**src/rtl/ifu_fetch_pkg.sv**
```systemverilog
// Shared types and constants for the instruction fetch unit.
package ifu_fetch_pkg;

    localparam int XLEN    = 64;
    localparam int INSTR_W = 32;

    localparam logic [XLEN-1:0]    PC_START_DEF = 64'h0000_0000_8000_0000;
    localparam logic [INSTR_W-1:0] BUBBLE_INSTR = 32'h0;

    typedef logic [XLEN-1:0]    addr_t;
    typedef logic [INSTR_W-1:0] instr_t;

    // One fetch-buffer entry: the returned word and the PC it was fetched from.
    typedef struct packed {
        instr_t instr;
        addr_t  pc;
    } fetch_entry_t;

    function automatic addr_t align_pc(input addr_t a);
        return {a[XLEN-1:2], 2'b00};
    endfunction

endpackage

```
**src/rtl/ifu_fifo.sv**
```systemverilog
// Fetch buffer: power-of-two ring of {instr, pc} entries with push/pop/flush and an occupancy count.
module ifu_fifo
    import ifu_fetch_pkg::*;
#(
    parameter int DEPTH = 2
) (
    input  logic                       clock,
    input  logic                       reset,
    input  logic                       push_i,
    input  logic                       pop_i,
    input  logic                       flush_i,
    input  fetch_entry_t               wdata_i,
    output fetch_entry_t               head_o,
    output logic [$clog2(DEPTH+1)-1:0] count_o
);

    localparam int PW = $clog2(DEPTH);
    localparam int CW = $clog2(DEPTH+1);

    fetch_entry_t  mem_q [DEPTH];
    logic [PW-1:0] rd_ptr_q, rd_ptr_d;
    logic [PW-1:0] wr_ptr_q, wr_ptr_d;
    logic [CW-1:0] count_q, count_d;

    always_comb begin
        rd_ptr_d = rd_ptr_q;
        wr_ptr_d = wr_ptr_q;
        count_d  = count_q + CW'(push_i) - CW'(pop_i);
        if (push_i) wr_ptr_d = wr_ptr_q + 1'b1;
        if (pop_i)  rd_ptr_d = rd_ptr_q + 1'b1;
        if (flush_i) begin
            rd_ptr_d = '0;
            wr_ptr_d = '0;
            count_d  = '0;
        end
    end

    // NOTE: storage is deliberately not reset; count_q alone says which entries are live.
    always_ff @(posedge clock) begin
        if (push_i) mem_q[wr_ptr_q] <= wdata_i;
    end

    always_ff @(posedge clock) begin
        if (reset) begin
            rd_ptr_q <= '0;
            wr_ptr_q <= '0;
            count_q  <= '0;
        end else begin
            rd_ptr_q <= rd_ptr_d;
            wr_ptr_q <= wr_ptr_d;
            count_q  <= count_d;
        end
    end

    assign head_o  = mem_q[rd_ptr_q];
    assign count_o = count_q;

endmodule

```
**src/rtl/ifu_fetch.sv**
```systemverilog
// Instruction fetch unit: PC, request credits, wrong-path drop counter and fetch buffer feeding decode.
// Optional IFU_MISALIGN_CHK_EN: a misaligned redirect target raises o_fetch_misalign and halts fetch until reset.
module ifu_fetch
    import ifu_fetch_pkg::*;
#(
    parameter logic [63:0] PC_START        = PC_START_DEF,
    parameter int          FIFO_DEPTH      = 2,
    parameter int          MAX_OUTSTANDING = 2
) (
    input  logic        clock,
    input  logic        reset,
    output logic [31:0] o_instr,
    output logic [63:0] o_instr_addr,
    output logic        o_valid,
    input  logic        i_stall,
    input  logic        i_branch_jump,
    input  logic [63:0] i_next_pc,
    output logic        o_if_req,
    output logic [63:0] o_if_addr,
    input  logic        i_if_req_ready,
    input  logic        i_if_resp_valid,
    input  logic [31:0] i_if_resp_data,
    output logic        o_fetch_misalign
);

    localparam int CW  = $clog2(MAX_OUTSTANDING + 1);
    localparam int FCW = $clog2(FIFO_DEPTH + 1);
    localparam int SW  = $clog2(MAX_OUTSTANDING + FIFO_DEPTH + 1);

    localparam logic [CW-1:0] MAX_OUT = CW'(MAX_OUTSTANDING);
    localparam logic [SW-1:0] DEPTH_S = SW'(FIFO_DEPTH);

    addr_t         pc_q, pc_d;
    addr_t         resp_pc_q, resp_pc_d;
    logic [CW-1:0] inflight_q, inflight_d;
    logic [CW-1:0] drop_q, drop_d;

    fetch_entry_t   head, wdata;
    logic [FCW-1:0] count;
    logic           head_valid, consume, redirect, accept, push, misalign_hold;
    addr_t          target;

    assign head_valid = (count != '0);
    assign consume    = head_valid & ~i_stall;
    assign redirect   = i_branch_jump & consume;

`ifdef IFU_MISALIGN_CHK_EN
    logic misalign_q;

    always_ff @(posedge clock) begin
        if (reset)                                       misalign_q <= 1'b0;
        else if (redirect && (i_next_pc[1:0] != 2'b00)) misalign_q <= 1'b1;
    end

    assign misalign_hold = misalign_q;
    assign target        = i_next_pc;
`else
    assign misalign_hold = 1'b0;
    assign target        = align_pc(i_next_pc);
`endif

    // Credits cover both in-flight requests and buffered words, so a response can always be pushed.
    assign o_if_req = ~reset & ~redirect & ~misalign_hold & (inflight_q < MAX_OUT)
                    & ((SW'(inflight_q) + SW'(count)) < DEPTH_S);
    assign o_if_addr = pc_q;
    assign accept    = o_if_req & i_if_req_ready;
    assign push      = i_if_resp_valid & (drop_q == '0) & ~redirect;
    assign wdata     = '{instr: i_if_resp_data, pc: resp_pc_q};

    // NOTE: every next-state variable gets its hold value first so this block can never infer a latch.
    always_comb begin
        pc_d       = pc_q;
        resp_pc_d  = resp_pc_q;
        drop_d     = drop_q;
        inflight_d = inflight_q + CW'(accept) - CW'(i_if_resp_valid);
        if (accept) pc_d = pc_q + 64'd4;
        if (push)   resp_pc_d = resp_pc_q + 64'd4;
        if (i_if_resp_valid && (drop_q != '0)) drop_d = drop_q - 1'b1;
        // A response landing in the redirect cycle is wrong-path too, so it is excluded from the drop count.
        if (redirect) begin
            pc_d      = target;
            resp_pc_d = target;
            drop_d    = inflight_q - CW'(i_if_resp_valid);
        end
    end

    always_ff @(posedge clock) begin
        if (reset) begin
            pc_q       <= PC_START;
            resp_pc_q  <= PC_START;
            inflight_q <= '0;
            drop_q     <= '0;
        end else begin
            pc_q       <= pc_d;
            resp_pc_q  <= resp_pc_d;
            inflight_q <= inflight_d;
            drop_q     <= drop_d;
        end
    end

    ifu_fifo #(
        .DEPTH (FIFO_DEPTH)
    ) u_fifo (
        .clock   (clock),
        .reset   (reset),
        .push_i  (push),
        .pop_i   (consume),
        .flush_i (redirect),
        .wdata_i (wdata),
        .head_o  (head),
        .count_o (count)
    );

    assign o_valid          = head_valid;
    assign o_instr          = head_valid ? head.instr : BUBBLE_INSTR;
    assign o_instr_addr     = head_valid ? head.pc : '0;
    assign o_fetch_misalign = misalign_hold;

endmodule

```
**config.mk**
```make
export PLATFORM = asap7
export DESIGN_NAME = ifu_fetch
export DESIGN_NICKNAME = d
export VERILOG_FILES = /design/src/rtl/ifu_fetch_pkg.sv /design/src/rtl/ifu_fifo.sv /design/src/rtl/ifu_fetch.sv
export SDC_FILE = /design/constraint.sdc
export NUM_CORES = 1
export LEC_CHECK = 0
export ABC_AREA = 1
export ABC_CLOCK_PERIOD_IN_PS = 1140
export BUFFER_PORTS_ARGS = -buffer_cell BUFx2_ASAP7_75t_R
export CAP_MARGIN = 20
export CORE_UTILIZATION = 43
export CORNER = WC
export CTS_CLUSTER_DIAMETER = 5
export DETAILED_ROUTE_END_ITERATION = 10
export GPL_ROUTABILITY_DRIVEN = 0
export GPL_TIMING_DRIVEN = 0
export PLACE_DENSITY = 0.62
export SYNTH_ARGS = -nofsm -noshare
export SYNTH_HDL_FRONTEND = slang
export SYNTH_HIERARCHICAL = 1
export SYNTH_MINIMUM_KEEP_SIZE = 0
export SYNTH_SLANG_ARGS = --single-unit
```
**constraint.sdc**
```tcl
# times in ps, capacitances in fF
create_clock -name clock -period 1140 [get_ports clock]
set_input_delay 228 -clock clock [delete_from_list [all_inputs] [get_ports clock]]
set_output_delay 228 -clock clock [all_outputs]
set_load 0.5 [all_outputs]
```
==> flow_summary.html, run 1 <==
<table>
<tr><th>Metric</th><th>Value</th></tr>
<tr><th colspan="2">Run status</th></tr>
<tr><td>Status</td><td>completed</td></tr>
<tr><th colspan="2">Logic synthesis</th></tr>
<tr><td>Area of the mapped netlist</td><td>between 300 and 400 µm²</td></tr>
<tr><td>Share of the synthesized area in the top cell type</td><td>31.50%</td></tr>
<tr><td>Post-Syn Area per Cell</td><td>0.1124 µm²</td></tr>
<tr><td>Count of distinct cell types in the synthesized netlist</td><td>30</td></tr>
<tr><td>Cells after synthesis</td><td>2,677</td></tr>
<tr><td>Synth warn</td><td>33</td></tr>
<tr><td>#FFs+latches synth</td><td>325</td></tr>
<tr><td>Sequential cell area fraction in the yosys report</td><td>about a third</td></tr>
<tr><td>Post-synthesis cell type with the largest combined area</td><td>DFFHQNx1</td></tr>
<tr><td>Most area-consuming cells after synthesis</td><td>DFFHQNx1 (32%), NAND2x1 (12%), NOR2x1 (11%)</td></tr>
<tr><th colspan="2">Die</th></tr>
<tr><td>Full die area</td><td>~810 µm²</td></tr>
<tr><td>Site row count</td><td>97</td></tr>
<tr><td>Starting density of the core</td><td>43.50%</td></tr>
<tr><td>Die Ht</td><td>28.45 µm</td></tr>
<tr><td>X dimension of the die</td><td>28.45 µm</td></tr>
<tr><td>Core area</td><td>approximately 690 µm²</td></tr>
<tr><td>Count of pins on the block boundary</td><td>between 200 and 300</td></tr>
<tr><th colspan="2">Drt</th></tr>
<tr><td>Average routed wire per standard cell</td><td>2.541 µm</td></tr>
<tr><td>DRC Markers</td><td>0</td></tr>
<tr><td>Number of iterations in the first detailed-routing pass</td><td>6</td></tr>
<tr><td>Total vias in the final route</td><td>23.50k</td></tr>
<tr><td>Post-DRT Antenna Nets</td><td>0</td></tr>
<tr><td>Routed vias/inst</td><td>7.165</td></tr>
<tr><td>Number of DRC markers in iteration 0</td><td>363</td></tr>
<tr><td>Total Routed Length</td><td>8.333 mm</td></tr>
<tr><th colspan="2">Worst hold path</th></tr>
<tr><td>Class of the most critical hold timing path</td><td>reg -&gt; reg</td></tr>
<tr><th colspan="2">Timing</th></tr>
<tr><td>Transition time at the pin with the least slew margin</td><td>159.9 ps</td></tr>
<tr><td>Hold violation total from the final report</td><td>0</td></tr>
<tr><td>Worst-case setup margin in the final layout</td><td>284.8 ps</td></tr>
<tr><td>Tcrit/Tclk final</td><td>75.02%</td></tr>
<tr><td>Worst Skew</td><td>around 19 ps</td></tr>
<tr><td>Setup repair after global routing missed its margin</td><td>no</td></tr>
<tr><td>Final sum of negative setup slack</td><td>0 ps</td></tr>
<tr><td>Final-report max-slew violation count</td><td>0</td></tr>
<tr><td>Min Tclk post-route</td><td>855.2 ps</td></tr>
<tr><td>Final setup viols</td><td>0</td></tr>
<tr><td>Highest clock rate</td><td>~1200 MHz</td></tr>
<tr><td>Worst slew slack as a fraction of its limit</td><td>50.04%</td></tr>
<tr><th colspan="2">Global route</th></tr>
<tr><td>Remaining global-route overflow</td><td>0</td></tr>
<tr><td>Global-route total usage across every layer</td><td>12.11%</td></tr>
<tr><td>Largest net degree at the start of global routing</td><td>15</td></tr>
<tr><td>Wire length of the first global-routing pass</td><td>12.17 mm</td></tr>
<tr><td>Via count of the first global-routing pass</td><td>between 20k and 25k</td></tr>
<tr><th colspan="2">CTS</th></tr>
<tr><td>Root buffer cell</td><td>BUFx8</td></tr>
<tr><td>Latest clock arrival within the worst-skew pair</td><td>~150 ps</td></tr>
<tr><td>Clock sink count</td><td>325</td></tr>
<tr><td>Deepest level of the CTS H-tree</td><td>2</td></tr>
<tr><td>Number of clock buffers inserted by TritonCTS</td><td>around 50</td></tr>
<tr><td>CTS clk-pin slew, worst paths</td><td>15 ps</td></tr>
<tr><td>Setup fix buffers added after clock tree synthesis</td><td>0</td></tr>
<tr><td>Clock Path Buffers</td><td>3</td></tr>
<tr><td>TritonCTS clock tree</td><td>done</td></tr>
<tr><td>Gates resized, CTS repair</td><td>0</td></tr>
<tr><td>CTS Hold Bufs</td><td>0</td></tr>
<tr><th colspan="2">Pwr</th></tr>
<tr><td>Power density normalized to cell area</td><td>4105 nW/µm²</td></tr>
<tr><td>Peak VDD IR</td><td>about 2.2 mV</td></tr>
<tr><td>Clock group share of total power</td><td>31.5%</td></tr>
<tr><td>Combinational share of power</td><td>about a third</td></tr>
<tr><td>Design internal power</td><td>980.8 µW</td></tr>
<tr><td>Leakage power</td><td>4.395 µW</td></tr>
<tr><td>Total power after layout</td><td>1440 µW</td></tr>
<tr><td>Switching power</td><td>454.9 µW</td></tr>
<tr><td>Share of power burned in registers</td><td>roughly a third</td></tr>
<tr><td>Switching part of the total</td><td>31.59%</td></tr>
<tr><th colspan="2">Worst setup path</th></tr>
<tr><td>Critical path class</td><td>reg -&gt; out</td></tr>
<tr><td>Type of element launching the critical path</td><td>flop</td></tr>
<tr><td>Reg-to-reg setup timing slack</td><td>389 ps</td></tr>
<tr><td>Reg-to-reg critical path startpoint</td><td>u_fifo/count_o[0]$_SDFF_PP0_</td></tr>
<tr><td>Maximum fanout along the worst path</td><td>10</td></tr>
<tr><td>Terminus of the critical flop-to-flop path</td><td>u_fifo/mem_q[1][51]$_DFFE_PP_</td></tr>
<tr><td>WP data required</td><td>~910 ps</td></tr>
<tr><td>Origin of the worst setup path</td><td>u_fifo/count_o[0]$_SDFF_PP0_</td></tr>
<tr><td>End point of the critical path</td><td>o_instr_addr[38]</td></tr>
<tr><td>Cell depth of the worst flop-to-flop path</td><td>15</td></tr>
<tr><td>Type of destination of the critical path</td><td>output pin</td></tr>
<tr><td>Critical path arrival</td><td>627 ps</td></tr>
<tr><th colspan="2">Place</th></tr>
<tr><td>Setup slack at placement</td><td>about 330 ps</td></tr>
<tr><td>Placed wire-length estimate</td><td>6.611 mm</td></tr>
<tr><td>Placed instance count</td><td>about 3.2k</td></tr>
<tr><td># port buffers</td><td>between 200 and 300</td></tr>
<tr><th colspan="2">Flow run</th></tr>
<tr><td>Maximum Capacitance Violations</td><td>0</td></tr>
<tr><th colspan="2">Final layout</th></tr>
<tr><td>Nets@finish</td><td>3,097</td></tr>
<tr><td>Count of inserted antenna diode cells</td><td>0</td></tr>
<tr><td>Most common library cell in the layout ignoring fill and taps</td><td>NAND2x1</td></tr>
<tr><td>Non-Filler Instances</td><td>around 3.3k</td></tr>
<tr><td>Fillers</td><td>3,806</td></tr>
<tr><td>Leading cell types in the layout, fill and taps excluded</td><td>NAND2x1 (418), NOR2x1 (392), BUFx2 (382), AO21x1 (332), DFFHQNx1 (325)</td></tr>
<tr><td>Layout cell share with drive strength beyond 1</td><td>29.27%</td></tr>
<tr><td>Area delta synth-&gt;final</td><td>16.63%</td></tr>
</table>
layer usage:
metal / vias up / wire length (µm) / share of wire, % / GRT usage (%)
M1: 9171 / - / - / -
M2: 12780 / 3352 / 40 / 29.01
M3: 1322 / 3998 / 48 / 24.72
M4: 227 / 722 / 8.7 / 2.503
M5: 4 / 258 / 3.1 / 2.591
M6: 0 / 1 / 0.012 / 0
M7: - / 0 / 0 / 0
cell usage after synthesis:
| library cell | n |
|---|---|
| BUFx3 | 18 |
| BUFx6f | 8 |
| XOR2x2 | 17 |
| AOI21x1 | 179 |
| INVx1 | 296 |
| OR4x1 | 2 |
| OAI21x1 | 23 |
| DFFHQNx1 | 325 |
| NOR2x2 | 10 |
| AND4x1 | 2 |
| BUFx12f | 9 |
| NAND2x2 | 6 |
| BUFx2 | 120 |
| INVx3 | 1 |
| TIELOx1 | 1 |
| AO21x1 | 332 |
| AND3x1 | 131 |
| NAND3x1 | 21 |
| OR2x2 | 5 |
| NAND2x1 | 418 |
| AOI211x1 | 2 |
| NOR3x1 | 1 |
| OA21x2 | 192 |
| OR3x1 | 13 |
| AND2x2 | 136 |
| INVx2 | 5 |
| AOI22x1 | 3 |
| NOR2x1 | 392 |
| OA211x2 | 8 |
| AO221x1 | 1 |
final cells by class:
class | instances | area, µm² | area share [%]
clock inverter | 22 | 3.543 | 1.010
tap | 243 | 7.086 | 2.020
tie | 7 | 0.3062 | 0.08727
multi-input combinational | 1894 | 178.9 | 50.98
buffer | 155 | 13.85 | 3.948
sequential | 325 | 94.77 | 27.01
clock buffer | 73 | 20.25 | 5.772
timing repair buffer | 259 | 18.88 | 5.381
inverter | 302 | 13.31 | 3.794
power by group through the flow:
stage               combinational [µW]  clock [µW]  sequential (µW)
floorplan                          384           0              500
global route                       508         469              508
detailed placement                 481           0              510
global placement                   478           0              509
finish                             482         454              503
CTS                                484         457              503
per-stage QoR:
step,hold slack [ps],utilization [%],cell area (µm²)
2_1_floorplan,80.73,-,301.1
3_3_place_gp,83.43,47.29,327.1
3_5_place_dp,85.20,47.29,327.1
4_1_cts,85.45,50.73,350.9
5_1_grt,87.59,50.73,350.9
6_report,85.54,50.73,350.9
how the worst min path moves through the flow:
| stage | from | endpoint | slack [ps] | cells past startpoint |
|---|---|---|---|---|
| final | inflight_q[1]$_SDFF_PP0_ | inflight_q[1]$_SDFF_PP0_ | 86 | 1 |
| after detailed placement | inflight_q[1]$_SDFF_PP0_ | inflight_q[1]$_SDFF_PP0_ | 85 | 1 |
| after CTS | inflight_q[1]$_SDFF_PP0_ | inflight_q[1]$_SDFF_PP0_ | 85 | 1 |
| after global placement | inflight_q[1]$_SDFF_PP0_ | inflight_q[1]$_SDFF_PP0_ | 83 | 1 |
| after global routing | inflight_q[1]$_SDFF_PP0_ | inflight_q[1]$_SDFF_PP0_ | 88 | 1 |
| after floorplan | inflight_q[1]$_SDFF_PP0_ | inflight_q[1]$_SDFF_PP0_ | 81 | 1 |
kinds of logic (layout without fill, tap and decap cells):
group	count (synthesis)	count (layout)	share of synthesized area, %
buffers and inverters	457	811	9.029
other	1	7	0.01454
and+or+nand+nor	1137	1137	33.93
xor gates and xnor gates	17	17	0.9063
DFF	325	325	31.50
AOI/OAI and AO/OA	740	740	24.62
registers in the layout (all words and copies together) (netlist names), named ones only:
signal and count:
inflight_q 2, drop_q 2, u_fifo/wr_ptr_q 1, u_fifo/mem_q 192, u_fifo/rd_ptr_q 1, o_if_addr 62
u_fifo/count_o 2, resp_pc_q 62
critical path: stages, from the launching register on:
cell and delay [ps]:
DFFHQNx1 102, INVx1 51, NOR2x2 34, INVx1 67, BUFx2 79, BUFx2 64, AND2x2 45, BUFx2 29
Note: power is estimated with default switching activity, not from simulation.
==> inputs of run 2 (changes only) <==
--- a/config.mk
+++ b/config.mk
@@ -5,8 +5,8 @@
 export SDC_FILE = /design/constraint.sdc
 export NUM_CORES = 1
 export LEC_CHECK = 0
-export ABC_AREA = 1
-export ABC_CLOCK_PERIOD_IN_PS = 1140
+export ABC_AREA = 0
+export ABC_CLOCK_PERIOD_IN_PS = 825
 export BUFFER_PORTS_ARGS = -buffer_cell BUFx2_ASAP7_75t_R
 export CAP_MARGIN = 20
 export CORE_UTILIZATION = 43
@@ -15,7 +15,7 @@
 export DETAILED_ROUTE_END_ITERATION = 10
 export GPL_ROUTABILITY_DRIVEN = 0
 export GPL_TIMING_DRIVEN = 0
-export PLACE_DENSITY = 0.62
+export PLACE_DENSITY = 0.63
 export SYNTH_ARGS = -nofsm -noshare
 export SYNTH_HDL_FRONTEND = slang
 export SYNTH_HIERARCHICAL = 1
==> constraint.sdc (replaced) <==
# times in ps, capacitances in fF
create_clock -name clock -period 825 [get_ports clock]
set_input_delay 165 -clock clock [delete_from_list [all_inputs] [get_ports clock]]
set_output_delay 165 -clock clock [all_outputs]
set_load 0.5 [all_outputs]
==> flow_summary.html, run 2 <==
<table>
<tr><th>Metric</th><th>Value</th></tr>
<tr><th colspan="2">Timing</th></tr>
<tr><td>Final setup viols</td><td>0</td></tr>
<tr><td>Hold violation total from the final report</td><td>0</td></tr>
<tr><td>Worst slew slack as a fraction of its limit</td><td>45.17%</td></tr>
<tr><td>Min Tclk post-route</td><td>795.3 ps</td></tr>
<tr><td>Final-report max-slew violation count</td><td>0</td></tr>
<tr><td>Tcrit/Tclk final</td><td>96.40%</td></tr>
<tr><td>Setup repair after global routing missed its margin</td><td>no</td></tr>
<tr><td>Worst-case setup margin in the final layout</td><td>29.68 ps</td></tr>
<tr><td>Worst Skew</td><td>18.30 ps</td></tr>
<tr><td>Transition time at the pin with the least slew margin</td><td>175.5 ps</td></tr>
<tr><td>Final sum of negative setup slack</td><td>0 ps</td></tr>
<tr><td>Highest clock rate</td><td>1257 MHz</td></tr>
<tr><th colspan="2">Final layout</th></tr>
<tr><td>Sequential cell area</td><td>94.77 µm²</td></tr>
<tr><td>Layout cell share with drive strength beyond 1</td><td>38.10%</td></tr>
<tr><td>Area taken by multi-input logic gates</td><td>144.4 µm²</td></tr>
<tr><td>Nets@finish</td><td>2,628</td></tr>
<tr><td>Largest register by flop count</td><td>u_fifo/mem_q</td></tr>
<tr><td>Number of flip-flops under the largest register name</td><td>192</td></tr>
<tr><td>Area delta synth-&gt;final</td><td>18.57%</td></tr>
<tr><td>Count of inserted antenna diode cells</td><td>0</td></tr>
<tr><td>Fillers</td><td>roughly 3.3k</td></tr>
<tr><td>Most common library cell in the layout ignoring fill and taps</td><td>BUFx2</td></tr>
<tr><td>Leading cell types in the layout, fill and taps excluded</td><td>BUFx2 (389), DFFHQNx1 (325), INVx1 (241), NOR2x1 (241), AO21x1 (232)</td></tr>
<tr><th colspan="2">Place</th></tr>
<tr><td># port buffers</td><td>259</td></tr>
<tr><td>Setup slack at placement</td><td>105.8 ps</td></tr>
<tr><td>Placed wire-length estimate</td><td>5.849 mm</td></tr>
<tr><th colspan="2">Logic synthesis</th></tr>
<tr><td>Area fraction in and, or, nand and nor cells after synthesis</td><td>29.13%</td></tr>
<tr><td>Post-synthesis adder-cell area fraction</td><td>0%</td></tr>
<tr><td>Most frequently used cell type in the post-synthesis netlist</td><td>DFFHQNx1</td></tr>
<tr><td>Cells after synthesis</td><td>2,210</td></tr>
<tr><td>Synth Flop Type</td><td>DFFHQNx1</td></tr>
<tr><td>Most numerous cell types in the synthesized netlist</td><td>DFFHQNx1 (325), INVx1 (242), NOR2x1 (241), AO21x1 (232), OA21x2 (185)</td></tr>
<tr><td>Synth warn</td><td>33</td></tr>
<tr><td>#FFs+latches synth</td><td>325</td></tr>
<tr><td>Compound-cell area share of the yosys netlist</td><td>between 20% and 30%</td></tr>
<tr><td>Largest family of logic cells by synthesized area</td><td>simple AND/OR/NAND/NOR gates</td></tr>
<tr><td>Share of the synthesized area in the top cell type</td><td>35.58%</td></tr>
<tr><td>Post-Syn Area per Cell</td><td>0.1205 µm²</td></tr>
<tr><td>Sequential cell area fraction in the yosys report</td><td>35.58%</td></tr>
<tr><td>Post-synth ARST share</td><td>0%</td></tr>
<tr><td>Xor and xnor fraction of the mapped netlist area</td><td>2.770%</td></tr>
<tr><td>Count of distinct cell types in the synthesized netlist</td><td>39</td></tr>
<tr><td>Post-synthesis cell type with the largest combined area</td><td>DFFHQNx1</td></tr>
<tr><td>Area of the mapped netlist</td><td>266.3 µm²</td></tr>
<tr><td>Most area-consuming cells after synthesis</td><td>DFFHQNx1 (36%), NOR2x1 (7.9%), AO21x1 (7.6%)</td></tr>
<tr><th colspan="2">Global route</th></tr>
<tr><td>Wire length of the first global-routing pass</td><td>~11 mm</td></tr>
<tr><td>Remaining global-route overflow</td><td>0</td></tr>
<tr><td>Global-route total usage across every layer</td><td>around 12%</td></tr>
<tr><td>Via count of the first global-routing pass</td><td>18.94k</td></tr>
<tr><td>Largest net degree at the start of global routing</td><td>20</td></tr>
<tr><th colspan="2">Die</th></tr>
<tr><td>Full die area</td><td>722.9 µm²</td></tr>
<tr><td>X dimension of the die</td><td>around 27 µm</td></tr>
<tr><td>Count of pins on the block boundary</td><td>about 270</td></tr>
<tr><td>Starting density of the core</td><td>~44%</td></tr>
<tr><td>Die Ht</td><td>~27 µm</td></tr>
<tr><td>Site row count</td><td>91</td></tr>
<tr><td>Core area</td><td>610.3 µm²</td></tr>
<tr><th colspan="2">CTS</th></tr>
<tr><td>Clock Path Buffers</td><td>3</td></tr>
<tr><td>CTS Hold Bufs</td><td>0</td></tr>
<tr><td>Number of clock buffers inserted by TritonCTS</td><td>50</td></tr>
<tr><td>CTS clk-pin slew, worst paths</td><td>roughly 18 ps</td></tr>
<tr><td>Clock sink count</td><td>325</td></tr>
<tr><td>Latest clock arrival within the worst-skew pair</td><td>146 ps</td></tr>
<tr><td>Deepest level of the CTS H-tree</td><td>2</td></tr>
<tr><td>TritonCTS clock tree</td><td>done</td></tr>
<tr><td>Root buffer cell</td><td>BUFx8</td></tr>
<tr><th colspan="2">Drt</th></tr>
<tr><td>Routed vias/inst</td><td>7.843</td></tr>
<tr><td>Number of iterations in the first detailed-routing pass</td><td>5</td></tr>
<tr><td>DRC Markers</td><td>0</td></tr>
<tr><td>Number of DRC markers in iteration 0</td><td>443</td></tr>
<tr><td>Average routed wire per standard cell</td><td>roughly 2.8 µm</td></tr>
<tr><td>Total M3 wirelength after detailed routing</td><td>approximately 3.5 mm</td></tr>
<tr><td>Total Routed Length</td><td>7.670 mm</td></tr>
<tr><td>Post-DRT Antenna Nets</td><td>0</td></tr>
<tr><td>Total vias in the final route</td><td>21.56k</td></tr>
<tr><td>Total routed wire length on the M2 layer</td><td>a little under 3 mm</td></tr>
<tr><td>Length of routed M4 wiring</td><td>905 µm</td></tr>
<tr><th colspan="2">Worst setup path</th></tr>
<tr><td>Most frequent cell on the critical path</td><td>BUFx2</td></tr>
<tr><td>Buffering stage count on the worst path with inverters included</td><td>4</td></tr>
<tr><td>Maximum fanout along the worst path</td><td>19</td></tr>
<tr><td>Largest stage delay, worst path</td><td>roughly 90 ps</td></tr>
<tr><td>Crit path max-delay family</td><td>buffers and inverters</td></tr>
<tr><td>Reg-to-reg setup timing slack</td><td>186 ps</td></tr>
<tr><td>Critical path class</td><td>reg -&gt; out</td></tr>
<tr><td>Critical path arrival</td><td>630 ps</td></tr>
<tr><td>WP data required</td><td>660 ps</td></tr>
<tr><td>Type of destination of the critical path</td><td>output pin</td></tr>
<tr><td>Cell chain of the critical path</td><td>INVx1 &gt; NOR2x1 &gt; OR3x1 &gt; BUFx2 &gt; BUFx2 &gt; AND2x2 &gt; BUFx2</td></tr>
<tr><td>Standard cell with the maximum stage delay on the critical path</td><td>BUFx2</td></tr>
<tr><td>Type of element launching the critical path</td><td>flop</td></tr>
<tr><th colspan="2">Pwr</th></tr>
<tr><td>Switching part of the total</td><td>30.91%</td></tr>
<tr><td>Share of power burned in registers</td><td>33.1%</td></tr>
<tr><td>Combinational share of power</td><td>34.9%</td></tr>
<tr><td>Leakage power</td><td>4.348 µW</td></tr>
<tr><td>Clock group share of total power</td><td>between 30% and 40%</td></tr>
<tr><td>Design internal power</td><td>1392 µW</td></tr>
<tr><td>Power density normalized to cell area</td><td>6399 nW/µm²</td></tr>
<tr><td>Peak VDD IR</td><td>about 2 mV</td></tr>
<tr><td>Switching power</td><td>roughly 620 µW</td></tr>
<tr><th colspan="2">Worst hold path</th></tr>
<tr><td>Class of the most critical hold timing path</td><td>in -&gt; reg</td></tr>
<tr><th colspan="2">Flow run</th></tr>
<tr><td>Maximum Capacitance Violations</td><td>0</td></tr>
<tr><th colspan="2">Run status</th></tr>
<tr><td>Status</td><td>completed</td></tr>
</table>
==> run 2: cell types whose count changed in the layout (fill, tap and decap cells not counted), sizes merged, moves of 41 or more <==
cell and change:
INV -61, XNOR2 +46, AOI21 -157, NOR2 -160, OR5 +41, NAND2 -281, OR4 +98, AND3 -94
OR3 +94, AO21 -90
==> run 2: final timing paths <==
check / start / to / cells after the start
worst min-delay path: i_if_resp_data[0] / u_fifo/mem_q[1][64]$_DFFE_PP_ / 2
worst max-delay path: u_fifo/count_o[0]$_SDFF_PP0_ / o_if_req / 7
worst max register to register: u_fifo/count_o[0]$_SDFF_PP0_ / u_fifo/mem_q[1][46]$_DFFE_PP_ / 12
worst min register to register: resp_pc_q[40]$_SDFFE_PP0P_ / resp_pc_q[40]$_SDFFE_PP0P_ / 1
==> run 2: cell families after synthesis <==
| kind of cell | count (synthesis) |
|---|---|
| and+or+nand+nor | 845 |
| xor gates and xnor gates | 46 |
| DFF | 325 |
| other | 1 |
| AOI/OAI and AO/OA | 576 |
| buffers and inverters | 417 |
==> run 2: area by class of cell <==
| class | count | share of cell area (%) |
|---|---|---|
| tie | 7 | 0.09695 |
| buffer | 173 | 5.180 |
| clock inverter | 23 | 1.311 |
| inverter | 243 | 3.380 |
| sequential | 325 | 30.01 |
| timing repair buffer | 259 | 5.979 |
| clock buffer | 70 | 6.630 |
| multi-input combinational | 1467 | 45.73 |
| tap | 182 | 1.681 |
==> run 2: power groups by stage <==
stage / Sequential [µW] / Combinational (µW) / Clock (µW)
finish: 669 / 706 / 646
global route: 675 / 742 / 665
CTS: 668 / 708 / 649
detailed placement: 678 / 706 / 0
global placement: 677 / 703 / 0
floorplan: 666 / 555 / 0
==> run 2: repair_timing <==
item,4_1_cts,5_1_grt
setup endpoints to repair,1,9
gates cloned,0,0
endpoints found under the hold margin,0,0
resized for setup,0,1
setup buffers,0,0
==> run 2: metal layers <==
| metal | share of wire [%] | track usage [%] | vias to the layer above |
|---|---|---|---|
| M7 | 0 | 0 | - |
| M6 | 0 | 0 | 0 |
| M5 | 4.0 | 3.388 | 0 |
| M4 | 12 | 3.496 | 291 |
| M3 | 46 | 24.02 | 1815 |
| M2 | 38 | 29.24 | 11380 |
| M1 | - | - | 8074 |
==> run 2: metrics by stage <==
stage               hold WS (ps)  util, %  instances  area, µm²  power [µW]
global route               46.41    51.74       2749      315.8        2083
detailed placement         98.32    47.64       2657      290.8        1383
global placement           96.41    47.64       2657      290.8        1379
finish                     57.03    51.74       2749      315.8        2021
CTS                        50.34    51.74       2749      315.8        2025
floorplan                  91.24        -       2216      266.6        1220
